==> config.mk <==
export PLATFORM = asap7
export DESIGN_NAME = i2c_target_ctrl_flat
export DESIGN_NICKNAME = d
export VERILOG_FILES = /design/src/rtl/i2c_target_ctrl_pkg.sv /design/src/rtl/i2c_target_ctrl_if.sv /design/src/rtl/i2c_target_ctrl_line_sync.sv /design/src/rtl/i2c_target_ctrl.sv /design/src/flat_wrapper.sv
export SDC_FILE = /design/constraint.sdc
export NUM_CORES = 1
export LEC_CHECK = 0
export ABC_AREA = 1
export BUFFER_PORTS_ARGS = -buffer_cell BUFx3_ASAP7_75t_R
export CAP_MARGIN = 5
export CORE_ASPECT_RATIO = 2
export CORE_MARGIN = 1
export CORE_UTILIZATION = 40
export CORNER = BC
export DETAILED_ROUTE_END_ITERATION = 10
export PLACE_DENSITY = 0.61
export REMOVE_ABC_BUFFERS = 1
export SYNTH_ARGS = -nofsm -noshare
export SYNTH_HDL_FRONTEND = slang
export SYNTH_SLANG_ARGS = --single-unit
==> constraint.sdc <==
# times in ps, capacitances in fF
create_clock -name clk -period 220 [get_ports clk]
set_input_delay 22 -clock clk [delete_from_list [all_inputs] [get_ports clk]]
set_output_delay 22 -clock clk [all_outputs]
set_load 0.5 [all_outputs]
==> src/rtl/i2c_target_ctrl_pkg.sv <==
// i2c_target_ctrl_pkg: shared state encoding, bus constants and helpers for the I2C target.
package i2c_target_ctrl_pkg;
    localparam int I2C_ADDR_W = 7;
    localparam int I2C_BYTE_W = 8;
    localparam logic ACK = 1'b0;
    localparam logic NACK = 1'b1;
    typedef enum logic [3:0] {
        IDLE, ADDR, ADDR_ACK, PTR, PTR_ACK, WR_DATA, WR_ACK, RD_DATA, RD_ACK, IGNORE
    } tgt_state_e;
    function automatic logic maj3(logic a, logic b, logic c);
        return (a & b) | (a & c) | (b & c);
    endfunction
endpackage

==> src/rtl/i2c_target_ctrl_if.sv <==
// i2c_target_ctrl_if: pad lines, host read port and status of the I2C target.
interface i2c_target_ctrl_if #(parameter int REG_DEPTH = 16);
    localparam int PTR_W = $clog2(REG_DEPTH);
    logic scl_i;
    logic sda_i;
    logic sda_oe;
    logic [PTR_W-1:0] host_addr;
    logic [7:0] host_rdata;
    logic start_det;
    logic stop_det;
    logic busy;
    modport slave (
        input scl_i, sda_i, host_addr,
        output sda_oe, host_rdata, start_det, stop_det, busy
    );
    modport master (
        output scl_i, sda_i, host_addr,
        input sda_oe, host_rdata, start_det, stop_det, busy
    );
endinterface

==> src/rtl/i2c_target_ctrl_line_sync.sv <==
// i2c_target_ctrl_line_sync: pad synchronizers and scl edge / START / STOP pulses.
// I2C_TGT_GLITCH_FILTER_EN adds a 3-sample majority filter on both lines.
module i2c_target_ctrl_line_sync
    import i2c_target_ctrl_pkg::*;
(
    input  logic clk,
    input  logic reset,
    input  logic scl_i,
    input  logic sda_i,
    output logic scl_rise,
    output logic scl_fall,
    output logic sda_s,
    output logic start,
    output logic stop
);
    logic [1:0] scl_sync_q, sda_sync_q;
    logic scl_prev_q, sda_prev_q, scl_f, sda_f;
    always_ff @(posedge clk) begin
        if (reset) begin
            scl_sync_q <= 2'b11;
            sda_sync_q <= 2'b11;
        end else begin
            scl_sync_q <= {scl_sync_q[0], scl_i};
            sda_sync_q <= {sda_sync_q[0], sda_i};
        end
    end
`ifdef I2C_TGT_GLITCH_FILTER_EN
    logic [1:0] scl_win_q, sda_win_q;
    logic scl_flt_q, sda_flt_q;
    always_ff @(posedge clk) begin
        if (reset) begin
            scl_win_q <= 2'b11;
            sda_win_q <= 2'b11;
            scl_flt_q <= 1'b1;
            sda_flt_q <= 1'b1;
        end else begin
            scl_win_q <= {scl_win_q[0], scl_sync_q[1]};
            sda_win_q <= {sda_win_q[0], sda_sync_q[1]};
            scl_flt_q <= maj3(scl_sync_q[1], scl_win_q[0], scl_win_q[1]);
            sda_flt_q <= maj3(sda_sync_q[1], sda_win_q[0], sda_win_q[1]);
        end
    end
    assign scl_f = scl_flt_q;
    assign sda_f = sda_flt_q;
`else
    assign scl_f = scl_sync_q[1];
    assign sda_f = sda_sync_q[1];
`endif
    always_ff @(posedge clk) begin
        if (reset) begin
            scl_prev_q <= 1'b1;
            sda_prev_q <= 1'b1;
        end else begin
            scl_prev_q <= scl_f;
            sda_prev_q <= sda_f;
        end
    end
    assign scl_rise = scl_f & ~scl_prev_q;
    assign scl_fall = ~scl_f & scl_prev_q;
    assign sda_s = sda_f;
    assign start = scl_f & scl_prev_q & sda_prev_q & ~sda_f;
    assign stop = scl_f & scl_prev_q & ~sda_prev_q & sda_f;
endmodule

==> src/rtl/i2c_target_ctrl.sv <==
// i2c_target_ctrl: I2C target with address match, register pointer and auto-incrementing register bank.
// Build with I2C_TGT_GLITCH_FILTER_EN to enable the line glitch filter.
module i2c_target_ctrl
    import i2c_target_ctrl_pkg::*;
#(
    parameter logic [I2C_ADDR_W-1:0] TGT_ADDR = 7'h50,
    parameter int REG_DEPTH = 16
) (
    input logic clk,
    input logic reset,
    i2c_target_ctrl_if.slave bus
);
    localparam int PTR_W = $clog2(REG_DEPTH);
    logic scl_rise, scl_fall, sda_s, start, stop;
    tgt_state_e state_q, state_d;
    logic [2:0] bit_q, bit_d;
    logic [I2C_BYTE_W-1:0] shift_q, shift_d, byte_in;
    logic [PTR_W-1:0] ptr_q, ptr_d, ptr_inc;
    logic [I2C_BYTE_W-1:0] regs_q [REG_DEPTH];
    logic sda_oe_q, sda_oe_d, busy_q, busy_d, rw_q, rw_d, start_q, stop_q, wr_en;
    i2c_target_ctrl_line_sync u_sync (
        .clk(clk),
        .reset(reset),
        .scl_i(bus.scl_i),
        .sda_i(bus.sda_i),
        .scl_rise(scl_rise),
        .scl_fall(scl_fall),
        .sda_s(sda_s),
        .start(start),
        .stop(stop)
    );
    assign byte_in = {shift_q[I2C_BYTE_W-2:0], sda_s};
    assign ptr_inc = ptr_q + PTR_W'(1);
    // sda_oe only moves on scl_fall; ACK states pull low for the whole 9th clock
    always_comb begin
        state_d = state_q;
        bit_d = bit_q;
        shift_d = shift_q;
        ptr_d = ptr_q;
        sda_oe_d = sda_oe_q;
        busy_d = busy_q;
        rw_d = rw_q;
        wr_en = 1'b0;
        if (start) begin
            state_d = ADDR;
            bit_d = '0;
            sda_oe_d = 1'b0;
            busy_d = 1'b1;
        end else if (stop) begin
            state_d = IDLE;
            bit_d = '0;
            sda_oe_d = 1'b0;
            busy_d = 1'b0;
        end else if (scl_fall) begin
            sda_oe_d = (state_q inside {ADDR_ACK, PTR_ACK, WR_ACK}) ? ~ACK :
                       (state_q == RD_DATA) ? ~shift_q[I2C_BYTE_W-1] : 1'b0;
        end else if (scl_rise) begin
            bit_d = bit_q + 3'd1;
            shift_d = byte_in;
            case (state_q)
                ADDR: if (bit_q == 3'd7) begin
                    rw_d = sda_s;
                    state_d = (byte_in[7:1] == TGT_ADDR && TGT_ADDR != '0) ? ADDR_ACK : IGNORE;
                end
                ADDR_ACK: begin
                    bit_d = '0;
                    shift_d = regs_q[ptr_q];
                    state_d = rw_q ? RD_DATA : PTR;
                end
                PTR: if (bit_q == 3'd7) begin
                    ptr_d = byte_in[PTR_W-1:0];
                    state_d = PTR_ACK;
                end
                PTR_ACK, WR_ACK: begin
                    bit_d = '0;
                    state_d = WR_DATA;
                end
                WR_DATA: if (bit_q == 3'd7) begin
                    wr_en = 1'b1;
                    ptr_d = ptr_inc;
                    state_d = WR_ACK;
                end
                RD_DATA: if (bit_q == 3'd7) state_d = RD_ACK;
                RD_ACK: begin
                    bit_d = '0;
                    ptr_d = ptr_inc;
                    shift_d = regs_q[ptr_inc];
                    state_d = (sda_s == NACK) ? IGNORE : RD_DATA;
                end
                default: ;
            endcase
        end
    end
    always_ff @(posedge clk) begin
        if (reset) begin
            state_q <= IDLE;
            bit_q <= '0;
            shift_q <= '0;
            ptr_q <= '0;
            sda_oe_q <= 1'b0;
            busy_q <= 1'b0;
            rw_q <= 1'b0;
            start_q <= 1'b0;
            stop_q <= 1'b0;
        end else begin
            state_q <= state_d;
            bit_q <= bit_d;
            shift_q <= shift_d;
            ptr_q <= ptr_d;
            sda_oe_q <= sda_oe_d;
            busy_q <= busy_d;
            rw_q <= rw_d;
            start_q <= start;
            stop_q <= stop;
        end
    end
    always_ff @(posedge clk) begin
        if (reset) regs_q <= '{default: '0};
        else if (wr_en) regs_q[ptr_q] <= byte_in;
    end
    assign bus.sda_oe = sda_oe_q;
    assign bus.host_rdata = regs_q[bus.host_addr];
    assign bus.start_det = start_q;
    assign bus.stop_det = stop_q;
    assign bus.busy = busy_q;
endmodule

==> src/flat_wrapper.sv <==
// flat-port wrapper written by rule: the top's interface ports become plain ports
module i2c_target_ctrl_flat import i2c_target_ctrl_pkg::*;
#(
    parameter logic [I2C_ADDR_W-1:0] TGT_ADDR = 7'h50,
    parameter int REG_DEPTH = 16
)
  (clk, reset, bus_scl_i, bus_sda_i, bus_host_addr, bus_sda_oe, bus_host_rdata, bus_start_det, bus_stop_det, bus_busy);
  i2c_target_ctrl_if #(.REG_DEPTH(REG_DEPTH)) bus_i ();
  input logic clk;
  input logic reset;
  input wire logic [$bits(bus_i.scl_i)-1:0] bus_scl_i;
  input wire logic [$bits(bus_i.sda_i)-1:0] bus_sda_i;
  input wire logic [$bits(bus_i.host_addr)-1:0] bus_host_addr;
  output wire logic [$bits(bus_i.sda_oe)-1:0] bus_sda_oe;
  output wire logic [$bits(bus_i.host_rdata)-1:0] bus_host_rdata;
  output wire logic [$bits(bus_i.start_det)-1:0] bus_start_det;
  output wire logic [$bits(bus_i.stop_det)-1:0] bus_stop_det;
  output wire logic [$bits(bus_i.busy)-1:0] bus_busy;
  assign bus_i.scl_i = bus_scl_i;
  assign bus_i.sda_i = bus_sda_i;
  assign bus_i.host_addr = bus_host_addr;
  assign bus_sda_oe = bus_i.sda_oe;
  assign bus_host_rdata = bus_i.host_rdata;
  assign bus_start_det = bus_i.start_det;
  assign bus_stop_det = bus_i.stop_det;
  assign bus_busy = bus_i.busy;
  i2c_target_ctrl #(.TGT_ADDR(TGT_ADDR), .REG_DEPTH(REG_DEPTH)) u_core (.clk(clk), .reset(reset), .bus(bus_i));
endmodule
==> results of run 1 <==
-- critical path, delay by kind of cell, from the launching register on --
family,cells,cell delay [ps]
AO/OA/AOI/OAI,4,80
AND/OR/NAND/NOR,1,10
flip-flops,1,39
buffers and inverters,1,13
-- state kept, by name, summed over array words and instances (netlist names), 2 cells and up --
| name | flops |
|---|---|
| u_core.ptr_q | 4 |
| u_core.regs_q | 128 |
| u_core.shift_q | 8 |
| u_core.state_q | 4 |
| u_core.u_sync.sda_sync_q | 2 |
| u_core.u_sync.scl_sync_q | 2 |
| u_core.bit_q | 3 |
-- power by group --
| part | internal (mW) | switching [mW] | leakage [nW] | total (mW) |
|---|---|---|---|---|
| sequential | 1.09 | 0.00310 | 26.0 | 1.09 |
| clock | 0.878 | 0.615 | 7.65 | 1.49 |
| combinational | 0.0825 | 0.121 | 119 | 0.203 |
| total | 2.05 | 0.738 | 153 | 2.79 |
-- through the flow --
| stage | total power, mW | area, um^2 | hold WS [ps] |
|---|---|---|---|
| 2_1_floorplan | 1.23 | 177 | 16.7 |
| 4_1_cts | 2.80 | 212 | 4.69 |
| 5_1_grt | 2.84 | 217 | 4.80 |
| 6_report | 2.79 | 217 | 6.84 |
| 3_5_place_dp | 1.33 | 199 | 31.5 |
| 3_3_place_gp | 1.33 | 199 | 31.8 |
-- cell type report --
class | count | area share (%)
clock buffers | 19 | 2.85
flip-flops and latches | 158 | 21.3
well taps | 226 | 3.04
inverters | 169 | 3.57
repair buffers | 208 | 10.9
clock inverters | 13 | 1.33
multi-input cells | 1203 | 57.0
-- logic make-up (layout without fill, tap and decap cells) --
group / after synthesis / in the layout
AOI/OAI and AO/OA: 646 / 646
xor gates and xnor gates: 4 / 4
buffers and inverters: 333 / 409
DFF: 158 / 158
and+or+nand+nor: 553 / 553
-- metal layers --
metal,vias to the layer above,global-route usage [%],wire (um),part of all wire (%)
M1,5866,-,-,-
M2,8819,22.6,1680,29
M3,964,29.8,3390,60
M4,90,1.64,478,8.4
M5,0,2.64,148,2.6
M6,0,0,0,0
M7,-,0,0,0
-- final timing paths --
path                                               endpoint  slack [ps]  cells after the start
worst max-delay path                      bus_host_rdata[0]          -9                      6
worst min register to register  u_core.u_sync.sda_sync_q[1]          31                      1
worst max register to register            u_core.regs_q[47]          -3                      7
worst min-delay path            u_core.u_sync.scl_sync_q[0]           7                      5
-- cell usage in the layout (no fill, tap or decap), types with 8 or more instances in the layout --
cell,instances
AND2x2,11
NOR3x1,8
OR3x1,33
AOI21x1,190
INVx1,155
NOR2x2,8
NAND3x1,19
INVx2,8
AND3x1,8
BUFx16f,16
OR5x1,80
BUFx3,140
BUFx6f,47
AND4x1,10
OA21x2,11
DFFHQNx1,156
NAND2x1,199
OAI21x1,236
AO21x1,206
NOR2x1,168
-- timing repair --
action | CTS | global route
pin swaps | 8 | 23
endpoints found under the setup margin | 8 | 84
hold buffers | 7 | 0
gates resized for setup | 0 | 28
hold endpoints to repair | 5 | 0
setup buffers | 35 | 34
cloned | 0 | 0
==> flow_metrics.tcl, run 1 <==
set metrics [dict create \
    status "finished, violations left" \
    violations "negative setup slack" \
    via_count 15700 \
    yosysTopAreaCellShare_pct 24.3 \
    die-width_um 17.4 \
    syn_to_final_growth_pct 14.2 \
    first_pass_iters 4 \
    ys_async_sr_fraction_pct 0 \
    synthFlopType "DFFHQNx1" \
    crit_top_cell "AO21x1" \
    grt_remaining_overflow 0 \
    grt_pass1_vias 14400 \
    drive_above_1_share_pct 17.0 \
    cts_buffer_depth 2 \
    insertion_delay_ps 64 \
    fp.dieH_um 32.8 \
    row_count 113 \
    setup_viol 6 \
    yosys-top-cells-count "236 x OAI21x1, 206 x AO21x1, 200 x NAND2x1" \
    numCtsBuffers 17 \
    fin_skew_ps 8.32 \
    finalSetupTns_ps -18.4 \
    dp_slack_ps 4.38 \
    dieArea_um2 571 \
    cts_tree "done" \
    cap_violations 0 \
    dp.cells 1888 \
    post_synth_num_cell_types 30 \
    totalWireLength_um 5690 \
    endpoint_kind "primary output" \
    crit_fanout 2 \
    post_synth_xor_area_fraction_pct 0.338 \
    slowest_delay_ps 39 \
    tightestPinTransition_ps 279 \
    hold_viol_final 0 \
    clkSinkCount 158 \
    synth.yosys.seq_area_share_pct 24.3 \
    root_buffer "BUFx8" \
    hp-class "in -> reg" \
    worstReg2RegStart "u_core.ptr_q[1]" \
    postSynthCellCount 1694 \
    cp.arrival_ps 207 \
    finalCriticalPeriod_ps 229 \
    worst_slack_ps -8.73 \
    synth_compound_area_share_pct 36.5 \
    timing.max_slew.rel_slack_pct 12.7 \
    netlist_area_um2 190 \
    start_kind "flop" \
    ff_latch_area_um2 46.1 \
    ys_ff_latch 158 \
    fin_nets 1765 \
    grt_pass1_wl_um 8310 \
    yosysTopAreaCell "DFFHQNx1" \
    stdcell_count 1996 \
    powerDensity_nw_per_um2 12900 \
    postSynthAreaPerCell_um2 0.112 \
    fillers 2428 \
    multi_input_area_um2 123 \
    cp.required_ps 198 \
    max_freq_mhz 4370 \
    antenna_cells 0 \
    ys_top_cells_by_area "DFFHQNx1 24%, OAI21x1 15%, AOI21x1 12%, AO21x1 9.5%, NAND2x1 9.2%" \
    leakagePower_nw 153 \
    synth_comb_area_leader "compound AO/OA/AOI/OAI gates" \
    start_util_pct 40.5 \
    path_cells "AO21x1 > AO21x1 > AO21x1 > AO21x1 > NAND2x1 > BUFx3" \
    ios 20 \
    yosysWarnings 1 \
    setup.worst_path.start "u_core.regs_q[0]" \
    htreeDepth 4 \
    gp_congestion 0.591 \
    crit_type "reg -> out" \
    min_from "bus_scl_i" \
    dp_hpwl_um 3760 \
    vias_per_cell 7.89 \
    wire_per_inst_um 2.85 \
    ant_nets 0 \
    rsz0062_at_grt "yes" \
    synth-simple-area-share_pct 28.1 \
    min_period_over_period_pct 104 \
    grt_usage_pct 12.0 \
    drv_slew 0 \
    final_util_pct 46.3 \
    synth-adder-area-share_pct 0 \
    drc 0 \
    core_area_um2 468 \
    synth_most_common_cell "OAI21x1" \
    clkTransAtPathRegs_ps 14 \
    grt_max_degree 82 \
    crit_slowest_cell "DFFHQNx1" \
    drt_iter0_drc 251 \
    vdd_ir_drop_max_mv 8.98 \
    io_buffers 19 \
]
Note: power is estimated with default switching activity, not from simulation.
==> run 2: changes to the inputs <==
Settings changed: ABC_AREA 1 to 0.
==> run 2 against run 1 <==
The run still ends with negative setup slack unresolved. Synthesized cell count shrank 25%. Register-to-register slack lost 7 ps. Sequential power is essentially flat. Die area shrank 18%. Global-route usage shrank 0.53 points. Critical path depth is the same. Combinational power shrank 10%. Maximum frequency shrank 0.70%. Total power shrank 3.4%. Critical path type unchanged. Largest power group unchanged.
==> flow_metrics.tcl, run 2 <==
set metrics [dict create \
    root_buffer "BUFx8" \
    cts_tree "done" \
    max_freq_mhz 4340 \
    wire_per_inst_um 2.78 \
    antenna_cells 0 \
    crit_type "reg -> out" \
    via_count 12700 \
    drive_above_1_share_pct 45.2 \
    final_common_cell "OA211x2" \
    largest_register_ffs 128 \
    synthFlopType "DFFHQNx1" \
    dieArea_um2 466 \
    setup_viol 13 \
    yosys-top-cells-count "235 x OA211x2, 220 x NAND2x1, 158 x DFFHQNx1" \
    final_util_pct 48.1 \
    tightestPinTransition_ps 93.3 \
    first_pass_iters 5 \
    ys_ff_latch 158 \
    place_area_um2 161 \
    multi_input_area_um2 92.3 \
    row_count 101 \
    postSynthAreaPerCell_um2 0.119 \
    min_period_over_period_pct 105 \
    finalCriticalPeriod_ps 230 \
    io_buffers 19 \
    numCtsBuffers 17 \
    gp_congestion 0.595 \
    fin_nets 1405 \
    yosysTopAreaCell "DFFHQNx1" \
    drt_iter0_drc 327 \
    synth.yosys.seq_area_share_pct 30.4 \
    wl_m4_um 339 \
    synth_most_common_cell "OA211x2" \
    regMostFlops "u_core.regs_q" \
    yosysWarnings 1 \
    ys_top_cells_by_area "DFFHQNx1 30%, OA211x2 18%, NAND2x1 13%, AO21x1 5.2%, BUFx2 4.8%" \
    endpoint_kind "primary output" \
    fillers 1927 \
    core_area_um2 374 \
    cts_buffer_depth 2 \
    clkSinkCount 158 \
    m3_length_um 2580 \
    p_total_mw 2.70 \
    drv_slew 0 \
    hp-class "in -> reg" \
    fin_skew_ps 5.58 \
    yosysTopAreaCellShare_pct 30.4 \
    top_regs "u_core.regs_q x128, u_core.shift_q x8" \
    worst_slack_ps -10.3 \
    clkTransAtPathRegs_ps 11 \
    cp.required_ps 198 \
    holdPathEnd "u_core.u_sync.scl_sync_q[0]" \
    violations "negative setup slack" \
    netlist_area_um2 152 \
    crit_fanout 3 \
    vdd_ir_drop_max_mv 9.28 \
    ant_nets 0 \
    stdcell_area_um2 180 \
    timing.max_slew.rel_slack_pct 70.8 \
    fp.dieH_um 29.5 \
    dp_hpwl_um 3230 \
    totalWireLength_um 4480 \
    htreeDepth 4 \
    grt_remaining_overflow 0 \
    postSynthCellCount 1278 \
    ios 20 \
    post_synth_num_cell_types 35 \
    grt_usage_pct 11.4 \
    insertion_delay_ps 63 \
    syn_to_final_growth_pct 18.6 \
    min_from "bus_scl_i" \
    die-width_um 15.8 \
    vias_per_cell 7.90 \
    worstReg2RegStart "u_core.ptr_q[1]" \
    start_kind "flop" \
    leakagePower_nw 149 \
    reg2reg_depth 9 \
    ys_async_sr_fraction_pct 0 \
    powerDensity_nw_per_um2 15000 \
    status "finished, violations left" \
    grt_pass1_wl_um 6460 \
    layout_common_cells "235 x OA211x2, 214 x NAND2x1, 173 x BUFx3" \
    holdPathStages 5 \
    r2r-end "u_core.shift_q[0]" \
    rsz0062_at_grt "yes" \
    grt_pass1_vias 11400 \
    cap_violations 0 \
    start_util_pct 40.6 \
    ff_latch_area_um2 46.2 \
    drc 0 \
    r2r_setup_slack_ps -9 \
    cp.arrival_ps 208 \
    m2_length_um 1390 \
    hold_viol_final 0 \
    grt_max_degree 53 \
]
run 2: per-layer routing:
metal	vias up	global-route usage, %
M3	739	27.6
M6	0	0
M2	7080	21.2
M5	2	4.08
M7	-	0
M4	100	1.79
M1	4812	-
run 2: logic make-up (layout without fill, tap and decap cells):
logic type	after synthesis	after routing	synth area share [%]
compound gates	429	429	32.7
xor+xnor	5	5	0.528
buf+inv	228	360	9.48
flops	158	158	30.4
simple gates	458	458	27.0
run 2: critical path, stage by stage (launching register included):
cell      delay [ps]
DFFHQNx1          42
INVx1             13
OA211x2           23
OR3x1             25
AND3x1            14
OR2x2             18
BUFx3             13
run 2: worst max-delay path by stage:
stage                                 start                 to  slack [ps]
final                     u_core.regs_q[95]  bus_host_rdata[7]         -10
after global routing      u_core.regs_q[87]  bus_host_rdata[7]         -15
after CTS                 u_core.regs_q[87]  bus_host_rdata[7]         -13
after detailed placement    u_core.ptr_q[1]  u_core.regs_q[78]          -2
after global placement      u_core.ptr_q[1]  u_core.shift_q[0]          -1
after floorplan             u_core.ptr_q[1]  u_core.regs_q[72]        -312
run 2: repair_timing:
action | 4_1_cts | 5_1_grt
setup buffers | 58 | 31
endpoints found under the hold margin | 11 | 0
setup endpoints to repair | 12 | 62
gates cloned | 5 | 0
pin swaps | 44 | 44
resized for setup | 26 | 27
hold buffers | 9 | 0
run 2: report_power, final:
group | internal [mW] | switching, mW
Clock | 0.865 | 0.553
Combinational | 0.0836 | 0.0982
Sequential | 1.09 | 0.00418
Total | 2.04 | 0.655
run 2: per-stage QoR:
stage	instances	hold WS, ps	TNS (ps)	worst slack [ps]
after floorplan	1150	17.3	-33488	-312
after detailed placement	1480	31.8	-6.85	-1.78
final	1612	11.5	-83.3	-10.3
after global routing	1612	9.88	-157	-15.5
after global placement	1480	32.3	-1.31	-1.31
after CTS	1584	9.51	-95.6	-12.7
run 2: area by class of cell:
type                    instances  share of cell area [%]
clock buffers                  21                    3.52
multi-input cells             892                    51.3
clock inverters                11                   0.972
repair buffers                228                    12.8
well taps                     202                    3.27
inverters                     100                    2.53
flip-flops and latches        158                    25.7
==> run 3: changes to the inputs <==
Settings changed: SKIP_LAST_GASP set to 1.
==> run 3 against run 2 <==
The flow still finishes with violations (negative setup slack). Cell count up 0.12%. Non-clock buffer count up 2. Sequential cell count unchanged. Critical endpoint is now u_core.shift_q[0]. Global-route usage unchanged. Cell area up 0.12%. Wire length about the same. First-iteration DRC count down 15%. Largest cell class unchanged. Sequential share of layout area about the same.
==> flow_metrics.tcl, run 3 (synthesized netlist as in run 2, its figures left out) <==
set metrics [dict create \
    status "finished, violations left" \
    violations "negative setup slack" \
    final_common_cell "OA211x2" \
    grt_usage_pct 11.4 \
    top_regs "u_core.regs_q x128, u_core.shift_q x8" \
    cp.arrival_ps 276 \
    max_freq_mhz 4350 \
    cts_tree "done" \
    via_count 12900 \
    fin_nets 1407 \
    clkTransAtPathRegs_ps 12 \
    crit_fanout 7 \
    endpoint_kind "flop" \
    core_area_um2 374 \
    antenna_cells 0 \
    start_util_pct 40.6 \
    place_area_um2 161 \
    crit_family "compound AO/OA/AOI/OAI gates" \
    drt_iter0_drc 277 \
    grt_pass1_wl_um 6460 \
    path_cells "BUFx6f > BUFx12f > BUFx12f > AND2x4 > AO21x1 > AO32x1 > AO221x1 > OA211x2 > AOI221x1" \
    drc 0 \
    timing.max_slew.rel_slack_pct 71.7 \
    setup_viol 13 \
    dp_slack_ps -1.78 \
    vias_per_cell 7.97 \
    dp_hpwl_um 3230 \
    leakagePower_nw 149 \
    layout_common_cells "235 x OA211x2, 214 x NAND2x1, 175 x BUFx3" \
    finalCriticalPeriod_ps 230 \
    insertion_delay_ps 63 \
    totalWireLength_um 4480 \
    syn_to_final_growth_pct 18.7 \
    powerDensity_nw_per_um2 15000 \
    hold_viol_final 0 \
    regMostFlops "u_core.regs_q" \
    ant_nets 0 \
    crit_type "reg -> reg" \
    tightestPinTransition_ps 90.5 \
    grt_remaining_overflow 0 \
    grt_pass1_vias 11400 \
    crit_buf_inv 3 \
    row_count 101 \
    numCtsBuffers 17 \
    hp-class "in -> reg" \
    cts_buffer_depth 2 \
    cap_violations 0 \
    clkSinkCount 158 \
    htreeDepth 4 \
    min_period_over_period_pct 104 \
    gp_congestion 0.595 \
    ios 20 \
    drive_above_1_share_pct 45.3 \
    crit_top_cell "BUFx12f" \
    worst_slack_ps -9.86 \
    first_pass_iters 4 \
    cp.required_ps 266 \
    stdcell_area_um2 180 \
    root_buffer "BUFx8" \
    io_buffers 19 \
    wire_per_inst_um 2.78 \
    crit_slowest_cell "DFFHQNx2" \
    slowest_delay_ps 49 \
    grt_max_degree 53 \
    fp.dieH_um 29.5 \
    stdcell_count 1614 \
    die-width_um 15.8 \
    dp.cells 1480 \
    vdd_ir_drop_max_mv 9.26 \
    rsz0062_at_grt "yes" \
    fin_skew_ps 5.87 \
    start_kind "flop" \
    drv_slew 0 \
    dieArea_um2 466 \
    largest_register_ffs 128 \
]
[run 3: cell types whose count changed in the layout (fill, tap and decap cells not counted)]
cell,delta
BUFx6f,-1
AND2x2,+1
AND2x4,-1
DFFHQNx2,-1
DFFHQNx1,+1
BUFx3,+2
BUFx12f,+1
[run 3: cell type report]
cell class	instances	area [um^2]
clock buffers	21	6.33
clock inverters	11	1.75
fillers	1925	194
inverters	100	4.55
multi-input cells	892	92.2
flip-flops and latches	158	46.2
well taps	202	5.89
repair buffers	230	23.3
[run 3: worst min-delay path: stages]
cell and delay (ps):
BUFx2 10, BUFx2 12, BUFx3 15, OR5x1 18, INVx1 5
[run 3: path summary, 6_finish.rpt]
check	from	endpoint	slack (ps)	cells past startpoint
setup / recovery	u_core.ptr_q[1]	u_core.shift_q[0]	-10	9
hold / removal	reset	u_core.bus.stop_det	12	5
setup reg to reg	u_core.ptr_q[1]	u_core.shift_q[0]	-10	9
hold reg to reg	u_core.u_sync.scl_sync_q[0]	u_core.u_sync.scl_sync_q[1]	28	1
[run 3: timing repair]
item / CTS / global route
setup buffers: 58 / 33
gates cloned: 5 / 0
hold buffers: 9 / 0
pin swaps: 44 / 43
endpoints found under the hold margin: 11 / 0
setup endpoints to repair: 12 / 70
resized for setup: 23 / 29
[run 3: metrics by stage]
step / setup TNS [ps] / hold WS (ps) / total power, mW / util, %
floorplan: -33488 / 17.3 / 1.23 / -
global placement: -1.31 / 32.3 / 1.30 / 43.0
detailed placement: -6.85 / 31.8 / 1.30 / 43.0
CTS: -146 / 9.51 / 2.70 / 47.1
global route: -148 / 9.88 / 2.74 / 48.2
finish: -86.4 / 11.8 / 2.69 / 48.2
[run 3: power by group]
group          internal, mW  leakage (nW)  switching [mW]
registers              1.09          26.1         0.00417
logic                0.0836           116          0.0980
clock network         0.865          7.26           0.552
total                  2.04           149           0.654
[run 3: routing by layer]
metal	vias up	GRT usage, %	wire, um
M2	7165	21.2	1380
M5	0	4.08	174
M3	766	27.7	2580
M1	4816	-	-
M6	0	0	0
M4	116	1.79	352
M7	-	0	0
